$ cat src/rtl/cpu_dbg_pkg.sv
// ============================================================================
// Module      : cpu_dbg_pkg
// Description : Shared types and codes for the CPU run/single-step controller:
//               controller state encoding and stop-cause codes.
// Revision    : 1.0 - initial release
// ============================================================================
`default_nettype none

package cpu_dbg_pkg;

    // Controller states; two bits cover all four.
    typedef enum logic [1:0] {
        ST_IDLE = 2'd0,
        ST_STEP = 2'd1,
        ST_RUN  = 2'd2,
        ST_DONE = 2'd3
    } state_e;

    // Reason the last burst or run ended, as reported on stop_cause.
    localparam logic [1:0] CAUSE_USER = 2'd0;
    localparam logic [1:0] CAUSE_STEP = 2'd1;
    localparam logic [1:0] CAUSE_HALT = 2'd2;
    localparam logic [1:0] CAUSE_BP   = 2'd3;

endpackage : cpu_dbg_pkg

`default_nettype wire

$ cat src/rtl/cpu_step_ctrl.sv
// ============================================================================
// Module      : cpu_step_ctrl
// Description : Run/single-step controller gating CPU execution through a
//               clock-enable. Converts a run level or a counted step request
//               into enabled CPU cycles, stops on HALT or a PC breakpoint,
//               and reports the stop cause plus a running enabled-cycle count.
// Revision    : 1.0 - initial release
// ============================================================================
`default_nettype none

module cpu_step_ctrl
    import cpu_dbg_pkg::*;
#(
    parameter int PC_W   = 32,
    parameter int CNT_W  = 32,
    parameter int STEP_W = 16
) (
    input  logic              clk,
    input  logic              rst_n,
    input  logic              step_req,
    input  logic [STEP_W-1:0] step_count,
    input  logic              run_req,
    input  logic              bp_en,
    input  logic [PC_W-1:0]   bp_addr,
    input  logic [PC_W-1:0]   pc,
    input  logic              halt_instr,
    output logic              cpu_en,
    output logic              busy,
    output logic              done,
    output logic [1:0]        stop_cause,
    output logic [CNT_W-1:0]  cycle_cnt
);

    localparam logic [STEP_W-1:0] STEP_ONE = {{(STEP_W-1){1'b0}}, 1'b1};
    localparam logic [CNT_W-1:0]  CNT_ZERO = {CNT_W{1'b0}};

    state_e              state_q,     state_d;
    logic [STEP_W-1:0]   remaining_q, remaining_d;
    logic                first_q,     first_d;
    logic [1:0]          cause_q,     cause_d;
    logic [CNT_W-1:0]    cnt_q,       cnt_d;

    logic                stop_halt;
    logic                stop_bp;

    // Stop detection: HALT always wins; the breakpoint is masked on the first
    // cycle after a start so execution can resume from a breakpointed PC.
    always_comb begin
        stop_halt = halt_instr;
        stop_bp   = bp_en && (pc == bp_addr) && !first_q;
    end

    // Next-state, step bookkeeping and Mealy enable generation.
    always_comb begin
        state_d     = state_q;
        remaining_d = remaining_q;
        first_d     = first_q;
        cause_d     = cause_q;
        cpu_en      = 1'b0;
        busy        = 1'b0;
        done        = 1'b0;

        case (state_q)
            ST_IDLE: begin
                if (step_req) begin
                    state_d     = ST_STEP;
                    remaining_d = (step_count == {STEP_W{1'b0}}) ? STEP_ONE : step_count;
                    first_d     = 1'b1;
                end else if (run_req) begin
                    state_d = ST_RUN;
                    first_d = 1'b1;
                end
            end

            ST_STEP: begin
                busy    = 1'b1;
                first_d = 1'b0;
                if (stop_halt) begin
                    state_d = ST_DONE;
                    cause_d = CAUSE_HALT;
                end else if (stop_bp) begin
                    state_d = ST_DONE;
                    cause_d = CAUSE_BP;
                end else begin
                    cpu_en      = 1'b1;
                    remaining_d = remaining_q - STEP_ONE;
                    if (remaining_q == STEP_ONE) begin
                        state_d = ST_DONE;
                        cause_d = CAUSE_STEP;
                    end
                end
            end

            ST_RUN: begin
                busy    = 1'b1;
                first_d = 1'b0;
                if (stop_halt) begin
                    state_d = ST_DONE;
                    cause_d = CAUSE_HALT;
                end else if (stop_bp) begin
                    state_d = ST_DONE;
                    cause_d = CAUSE_BP;
                end else if (run_req) begin
                    cpu_en = 1'b1;
                end else begin
                    state_d = ST_DONE;
                    cause_d = CAUSE_USER;
                end
            end

            ST_DONE: begin
                done    = 1'b1;
                state_d = ST_IDLE;
            end

            default: begin
                state_d = ST_IDLE;
            end
        endcase
    end

    // Retired-cycle counter: counts every enabled cycle, wrapping naturally.
    always_comb begin
        cnt_d = cnt_q + {{(CNT_W-1){1'b0}}, cpu_en};
    end

    // State register with asynchronous reset so a burst is abandoned at once.
    always_ff @(posedge clk or negedge rst_n) begin
        if (!rst_n) begin
            state_q     <= ST_IDLE;
            remaining_q <= {STEP_W{1'b0}};
            first_q     <= 1'b0;
            cause_q     <= CAUSE_USER;
            cnt_q       <= CNT_ZERO;
        end else begin
            state_q     <= state_d;
            remaining_q <= remaining_d;
            first_q     <= first_d;
            cause_q     <= cause_d;
            cnt_q       <= cnt_d;
        end
    end

    assign stop_cause = cause_q;
    assign cycle_cnt  = cnt_q;

endmodule : cpu_step_ctrl

`default_nettype wire

$ cat config.mk
export PLATFORM = asap7
export DESIGN_NAME = cpu_step_ctrl
export DESIGN_NICKNAME = d
export VERILOG_FILES = /design/src/rtl/cpu_dbg_pkg.sv /design/src/rtl/cpu_step_ctrl.sv
export SDC_FILE = /design/constraint.sdc
export NUM_CORES = 1
export LEC_CHECK = 0
export ABC_AREA = 1
export BUFFER_PORTS_ARGS = -buffer_cell BUFx4_ASAP7_75t_R
export CORE_AREA = 1 1 9.9 16.7
export CORNER = TC
export CTS_CLUSTER_SIZE = 30
export DETAILED_ROUTE_END_ITERATION = 7
export DIE_AREA = 0 0 10.9 17.7
export PLACE_DENSITY = 0.69
export SLEW_MARGIN = 15
export SYNTH_ARGS = -nofsm -noshare
export SYNTH_HDL_FRONTEND = slang
export SYNTH_SLANG_ARGS = --single-unit
$ cat constraint.sdc
# times in ps, capacitances in fF
create_clock -name clk -period 350 [get_ports clk]
set_input_delay 35 -clock clk [delete_from_list [all_inputs] [get_ports clk]]
set_output_delay 35 -clock clk [all_outputs]
set_load 2 [all_outputs]
# Word-level counts from Yosys, hierarchy flattened
# Index checks and enable logic that the tools add are counted.
# word_totals
input_bits	86
elab_cells	63
out_inout_bits	37
regBits	53
# op_classes
eq_ne	11
n_mux	32
reduce_logical	13
addsub	2
# op_table
cell	n
$mux 16	4
$add 32x1->32	1
$eq 32x32->1	1
$pmux 16 s2	1
$mux 2	14
$eq 16x1->1 const B	1
$logic_not 16->1	1
$sub 16x1->16 const B	1
$mux 1	9
$ne 4x4->1 const B	2
$pmux 2 s4	1
$ne 2x2->1 const B	3
$reduce_and 3->1	2
$reduce_bool 2->1	3
$eq 2x2->1 const B	2
$pmux 1 s2	2
$pmux 2 s2	1
$reduce_and 4->1	1
$ne 3x3->1 const B	1
$eq 2x1->1 const B	1
$logic_and 1x1->1	2
$logic_not 2->1	1
$reduce_and 2->1	1
$reduce_or 2->1	1
$logic_not 1->1	1

# Logic depth before layout (Yosys ltp)
# Gate-level depths: netlist of the first run.
# logic_depth
depth_word	7
mapped_depth	12
mapped_depth_nobuf	12

# Worst setup path before layout of the first run
# No wires, ideal clock.
# synth_timing
kind	register to register
start	reg state_q[1]
end	reg cnt_q[31], in the netlist cycle_cnt[31]
arrival_ps	321.7
path_stages_with_launch	9
setup_slack_ps	9.4
path_buffers	1
synth_period_minus_slack_ps	340.6
required_time_ps	331.1
setup_time_ps	18.9
cell_sequence	DFFASRHQNx1 > BUFx3 > INVx1 > NOR2x1 > INVx1 > AOI211x1 > NAND3x1 > NOR3x1 > XOR2x2
# synth_via
elab_chain_len	3
word_cells_on_any_way	4
classes_between	add/sub: 1; eq/ne: 2; mux: 1
# synth_lines
item	line	rtl
start, declared	cpu_step_ctrl.sv:37	state_e state_q, state_d;
start signal, assigned	cpu_step_ctrl.sv:136	state_q <= state_d;
$eq 2x2->1 or $eq 2x1->1 (tied branches)	cpu_step_ctrl.sv:63	case (state_q)
$pmux 1 s2 *	cpu_step_ctrl.sv:63	
$add 32x1->32 *	cpu_step_ctrl.sv:124	cnt_d = cnt_q + {{(CNT_W-1){1'b0}}, cpu_en};
net cnt_d[31]	cpu_step_ctrl.sv:41	logic [CNT_W-1:0] cnt_q, cnt_d;
end signal, assigned	cpu_step_ctrl.sv:140	cnt_q <= cnt_d;
end, declared	cpu_step_ctrl.sv:41	
# Mark *: on every way through the listed nets, which the timed path passes. The rest lies on a longest branch.
# A chain may end at the register's enable or synchronous reset.

# Worst setup path in the final report of the first run
# layout_timing
start	reg first_q
end	reg cnt_q[21], in the netlist cycle_cnt[21]
# layout_via
elab_chain_len	6
word_cells_on_any_way	8
classes_between	add/sub: 1; mux: 5; reduce/logical: 2
# layout_lines
item	line	rtl
start, declared	cpu_step_ctrl.sv:39	logic first_q, first_d;
start signal, assigned	cpu_step_ctrl.sv:138	first_q <= first_d;
$logic_not 1->1 *	cpu_step_ctrl.sv:50	stop_bp = bp_en && (pc == bp_addr) && !first_q;
$logic_and 1x1->1 *	cpu_step_ctrl.sv:50	
$mux 1 (on tied branches)	cpu_step_ctrl.sv:100, cpu_step_ctrl.sv:81	
$mux 1 (on tied branches)	cpu_step_ctrl.sv:97, cpu_step_ctrl.sv:78	
$pmux 1 s2 *	cpu_step_ctrl.sv:63	
$add 32x1->32 *	cpu_step_ctrl.sv:124	
net cnt_d[21]	cpu_step_ctrl.sv:41	
# Marks and branches as above.

==> results.ini, run 1 <==
[drt]
drtIter0Drc = 52
via_count = 4438
post_drt_wl_per_cell_um = 1.79
drc = 0
viasPerCell = 5.89
ant_nets = 0
firstDrtPassIters = 3
drt-total-wl_um = 1350

[worst_setup_path]
cp_slowest_cell = DFFASRHQNx1
start_kind = flip-flop
crit_chain = AND2x2 > NAND3x1 > NOR2x1 > NAND2x1 > NOR2x1 > AOI21x1 > OAI21x1 > BUFx3 > NOR3x1 > NAND3x1 > XOR2x2
cp-end-kind = flip-flop
path_max_fanout = 4
worst-endpoint-required_ps = 393
cp_slowest_stage_delay_ps = 67
r2r_cells = 11
crit_type = reg2reg
arrival_ps = 375

[final_layout]
post-route-util_pct = 59.0
drive_above_1_share_pct = 35.8
fillCellCount = 768
seq_area_sq_um = 20.1
multi_input_area_sq_um = 36.8
nets = 727
area_growth_pct = 32.7
n_antenna_cell = 0

[clock_tree]
path_clk_slew_ps = 28
cts_sinks = 53
clk_path_buf_depth = 2
cts_tree = built
clk_latency_ps = 59
cts-buffers-inserted = 5
h-tree-depth = 2
cts_root_buf = BUFx4
cts_resized = 0

[yosys]
synth_comb_area_leader = simple AND/OR/NAND/NOR gates
synthAdderAreaFrac_pct = 0
synth.avg_cell_area_sq_um = 0.135
synth-xor-area-share_pct = 19.2
ys_warn_count = 1
synth_compound_gate_area_share_pct = 11.0
yosysSeqAreaShare_pct = 33.2
ys_ff_latch = 53
synthCells = 450
ys.flop_type = DFFASRHQNx1
synth_simple_gate_area_share_pct = 30.4
synthArstFlopShare_pct = 100
synthDistinctLibCells = 36
syn-cell-area_sq_um = 60.6

[place]
post-place-ws_ps = 13.0
io_buffers = 122
dp_hpwl_um = 1170
place_congestion = 0.556

[timing]
tns_ps = 0
slew_headroom_pct = 58.0
hold_viol = 0
finalCriticalPeriod_ps = 333
setup_violations = 0
finalMaxSlewViolations = 0
period_share_pct = 95.1
finalClockSkew_ps = 3.93
clock.fmax_mhz = 3010
rsz0062_at_grt = no
tightest_slew_ps = 134
finalWorstSetupSlack_ps = 17.2

[power]
seqPwrFrac_pct = 32.0
p_int_mw = 0.488
leakagePower_nw = 61.9
p_per_area_nw_per_um2 = 10200
p_clk_share_pct = 11.3
p_sw_mw = 0.333
p_comb_share_pct = 56.7
ir_drop_mv = 2.59
power_mw = 0.821
p_sw_share_pct = 40.5

[die]
ios = 123
initial_core_util_pct = 44.5
die_x_um = 10.9
core_area_sq_um = 136
die_area_sq_um = 193
placementRows = 57
die_h_um = 17.7

[global_routing]
grt_pass1_vias = 4567
grt_max_degree = 54
grt_usage_pct = 8.66
overflow = 0
grt_pass1_wl_um = 2170

[outcome]
outcome = complete, no violations

[worst_hold_path]
hp-class = in2async

[job]
cap_violations = 0

==> power by group through the flow <==
| stage | Clock, mW | Sequential [mW] | Combinational [mW] |
|---|---|---|---|
| final | 0.0926 | 0.262 | 0.466 |
| after global routing | 0.0976 | 0.267 | 0.487 |
| after CTS | 0.0933 | 0.263 | 0.470 |
| after detailed placement | 0 | 0.268 | 0.466 |
| after global placement | 0 | 0.267 | 0.463 |
| after floorplan | 0 | 0.264 | 0.341 |
==> repair_timing <==
action,4_1_cts,5_1_grt
endpoints found under the hold margin,14,0
setup buffers,2,0
endpoints found under the setup margin,1,1
hold buffers,2,0
pin swaps,1,4
==> final timing paths <==
kind	start	end	slack (ps)
max in group asynchronous	rst_n	cycle_cnt[18]	303
setup / recovery	first_q	cycle_cnt[21]	17
hold / removal	rst_n	cycle_cnt[20]	9
hold reg to reg	remaining_q[3]	remaining_q[3]	59
setup reg to reg	first_q	cycle_cnt[21]	17
min in group clk	halt_instr	stop_cause[0]	10
==> placed cells by master (no fill, tap or decap) <==
cell type and instances:
AND4x1 8, AND2x4 1, AND2x2 15, NOR3x1 10
BUFx4 127, XNOR2x2 10, AND3x2 1, AO21x1 27
TIEHIx1 53, NAND3x1 11, OA21x2 7, BUFx2 2
XOR2x1 6, AOI22x1 2, OR4x1 4, XOR2x2 42
AO221x1 3, OR3x1 5, OA22x2 1, BUFx3 12
OAI22x1 1, AO22x1 2, BUFx10 1, AND3x1 29
OAI21x1 10, INVx1 72, AND5x1 6, NAND3x2 1
OA211x2 3, AOI21x1 4, OR5x1 3, DFFASRHQNx1 53
OR2x2 2, BUFx6f 3, NOR2x1 59, XNOR2x1 13
NAND2x1 28, AOI211x1 2, NOR2x2 1
==> Yosys cell counts, drive strengths merged, types with 4 or more instances <==
library cell  number  share of area, %
AND2              16               2.4
AND3              30               4.4
AND4               8               1.3
AND5               6               1.2
AO21              27               3.9
AOI21              4              0.77
BUF                7              0.91
DFFASRHQN         53                33
INV               72               5.2
NAND2             28               4.0
NAND3             12               3.4
NOR2              60               8.8
NOR3              10               2.6
OA21               7               1.2
OAI21             10               1.9
OR3                5              0.72
OR4                4              0.67
XNOR2             23               6.4
XOR2              48                13
==> kinds of logic after synthesis <==
| logic type | after synthesis |
|---|---|
| AO/OA/AOI/OAI | 62 |
| other | 1 |
| flip-flops | 53 |
| XOR/XNOR | 71 |
| buffers and inverters | 79 |
| AND/OR/NAND/NOR | 184 |
==> flip-flops by register name (all words and copies together) (netlist names) <==
name / flops
cycle_cnt: 32
remaining_q: 16
state_q: 2
first_q: 1
stop_cause: 2
==> area by class of cell <==
| cell class | count | share of cell area, % |
|---|---|---|
| clock buffers | 6 | 0.888 |
| inverters | 72 | 3.92 |
| multi-input cells | 317 | 45.7 |
| flip-flops and latches | 53 | 25.0 |
| well taps | 114 | 4.13 |
| tie cells | 53 | 2.88 |
| repair buffers | 139 | 17.5 |
==> worst max-delay path, delay by kind of cell (launching register included) <==
family,cells,cell delay [ps]
simple gates,7,144
flops,1,67
compound gates,2,39
xor+xnor,1,38
buf+inv,1,26
==> metrics by stage <==
| stage | hold slack [ps] | instances | cell area (sq um) |
|---|---|---|---|
| after global routing | 7.74 | 754 | 80.4 |
| after CTS | 8.89 | 755 | 80.5 |
| after global placement | 58.9 | 745 | 79.5 |
| after floorplan | 13.8 | 502 | 62.9 |
| final | 8.88 | 754 | 80.4 |
| after detailed placement | 60.3 | 745 | 79.5 |
==> routing by layer <==
layer	part of all wire [%]	wire (um)	vias to the layer above	global-route usage [%]
M1	-	-	1752	-
M2	29	395	2402	14.4
M3	58	787	219	20.9
M4	6.7	90	65	2.41
M6	0	0	0	0
M7	0	0	-	0
M5	6.0	81	0	3.80
(Power assumes the default switching activity.)
==> run 2, diff against run 1 <==
--- a/config.mk
+++ b/config.mk
@@ -7,11 +7,11 @@
 export LEC_CHECK = 0
 export ABC_AREA = 1
 export BUFFER_PORTS_ARGS = -buffer_cell BUFx4_ASAP7_75t_R
-export CORE_AREA = 1 1 9.9 16.7
+export CORE_AREA = 1 1 12.8 13
 export CORNER = TC
 export CTS_CLUSTER_SIZE = 30
 export DETAILED_ROUTE_END_ITERATION = 7
-export DIE_AREA = 0 0 10.9 17.7
+export DIE_AREA = 0 0 13.8 14
 export PLACE_DENSITY = 0.69
 export SLEW_MARGIN = 15
 export SYNTH_ARGS = -nofsm -noshare
==> run 2 against run 1 <==
Compared with the run above: count of clock-buffer cells in the layout rose by 1; utilization down 2.1 points; maximum frequency about the same; sequential share of layout area up 0.27 points; global-route usage about the same; flip-flop and latch count stayed put; critical path depth is 2 lower; sequential power hardly changed; combinational power about the same; largest power group unchanged.
==> results.ini, run 2 (synthesis gave the netlist of run 1 again) <==
[final_layout]
area_growth_pct = 31.4
largest_reg_flops = 32
final_cells = 730
drive_above_1_share_pct = 36.0
mostFrequentLayoutCell = BUFx4
n_antenna_cell = 0
fillCellCount = 761
nets = 727
final_cell_mix = BUFx4, INVx1, NOR2x1
fin_area_sq_um = 79.6

[place]
dpl-instance-area_sq_um = 78.6
place_congestion = 0.543
io_buffers = 122
dp_hpwl_um = 1120
dpl.cell_count = 719

[drt]
drt-total-wl_um = 1320
drt-m2-wl_um = 465
post_drt_wl_per_cell_um = 1.81
ant_nets = 0
drc = 0
drtIter0Drc = 94
viasPerCell = 6.18
m3_length_um = 648
firstDrtPassIters = 3
via_count = 4515
m4_length_um = 140

[power]
p_per_area_nw_per_um2 = 10300
leakagePower_nw = 61.6
ir_drop_mv = 3.23

[die]
core_area_sq_um = 140
die_area_sq_um = 193
die_x_um = 13.8
placementRows = 44
die_h_um = 14
initial_core_util_pct = 43.3
ios = 123

[clock_tree]
clk_path_buf_depth = 2
clk_latency_ps = 60
h-tree-depth = 2
cts_sinks = 53
cts_resized = 0
cts_root_buf = BUFx4
path_clk_slew_ps = 29
cts-buffers-inserted = 5
cts_tree = built

[worst_setup_path]
cp_slowest_cell = DFFASRHQNx1
worst-endpoint-required_ps = 315
path_max_fanout = 3
crit_type = reg2out
arrival_ps = 298
start_kind = flip-flop
cp-end-kind = output pin
crit_chain = AND2x2 > NAND3x1 > NOR2x1 > NAND2x1 > NOR2x1 > AOI21x1 > OAI21x1 > INVx1 > BUFx4
crit_path_frequent_cell = NOR2x1
cp_slowest_stage_delay_ps = 65

[global_routing]
grt_pass1_vias = 4514
overflow = 0
grt_pass1_wl_um = 2150
grt_usage_pct = 8.65
grt_max_degree = 54

[timing]
rsz0062_at_grt = no
slew_headroom_pct = 58.7
hold_viol = 0
period_share_pct = 95.0
setup_violations = 0
finalCriticalPeriod_ps = 333
finalClockSkew_ps = 4.11
finalMaxSlewViolations = 0
tightest_slew_ps = 132
tns_ps = 0
clock.fmax_mhz = 3010
fin_worst_hold_slack_ps = 7.41

[outcome]
outcome = complete, no violations

[worst_hold_path]
hp-class = in2reg

[job]
cap_violations = 0

-- run 2: changes by cell type in the layout (fill, tap and decap cells not counted), sizes merged --
cell	before	now
BUF	145	146
INV	72	73
-- run 2: metrics by stage --
step           power (mW)  worst slack (ps)  utilization (%)
2_1_floorplan       0.605              9.39                -
3_3_place_gp        0.722              15.3             56.2
3_5_place_dp        0.728              12.0             56.2
4_1_cts             0.821              13.8             56.9
5_1_grt             0.850              3.53             56.9
6_report            0.816              17.5             56.9
-- run 2: final timing paths --
path                                     start         endpoint  cells past startpoint  slack (ps)
worst min register to register  remaining_q[3]   remaining_q[3]                      1          60
min in group asynchronous                rst_n    cycle_cnt[24]                      2           9
worst max register to register         first_q    cycle_cnt[14]                     12          19
max in group asynchronous                rst_n  remaining_q[13]                      2         305
worst max-delay path                   first_q           cpu_en                      9          17
worst min-delay path                halt_instr    stop_cause[0]                      3           7
-- run 2: worst max-delay path, delay by kind of cell, from the launching register on --
kind | cells | cell delay, ps
AO/OA/AOI/OAI | 2 | 39
buffers and inverters | 2 | 40
flip-flops | 1 | 65
AND/OR/NAND/NOR | 5 | 92
-- run 2: layout make-up --
class | count | area [sq um] | share of cell area (%)
clock inverters | 1 | 0.0875 | 0.110
inverters | 72 | 3.15 | 3.96
multi-input cells | 317 | 36.8 | 46.2
clock buffers | 7 | 0.656 | 0.824
well taps | 88 | 2.57 | 3.22
repair buffers | 139 | 14.0 | 17.5
tie cells | 53 | 2.32 | 2.91
flip-flops and latches | 53 | 20.1 | 25.2
-- run 2: per-layer routing --
layer,global-route usage (%),share of wire (%),vias to the layer above
M4,3.11,11,64
M2,18.1,35,2403
M7,0,0,-
M1,-,-,1756
M5,3.19,5.1,0
M3,17.9,49,292
M6,0,0,0
-- run 2: report_power, final --
part | internal [mW] | switching [mW]
logic | 0.232 | 0.231
registers | 0.215 | 0.0468
clock network | 0.0331 | 0.0576
total | 0.480 | 0.336
-- run 2: what timing repair did --
item | CTS | global route
endpoints found under the setup margin | 1 | 0
hold buffers | 2 | 0
setup buffers | 1 | 0
hold endpoints to repair | 22 | 0
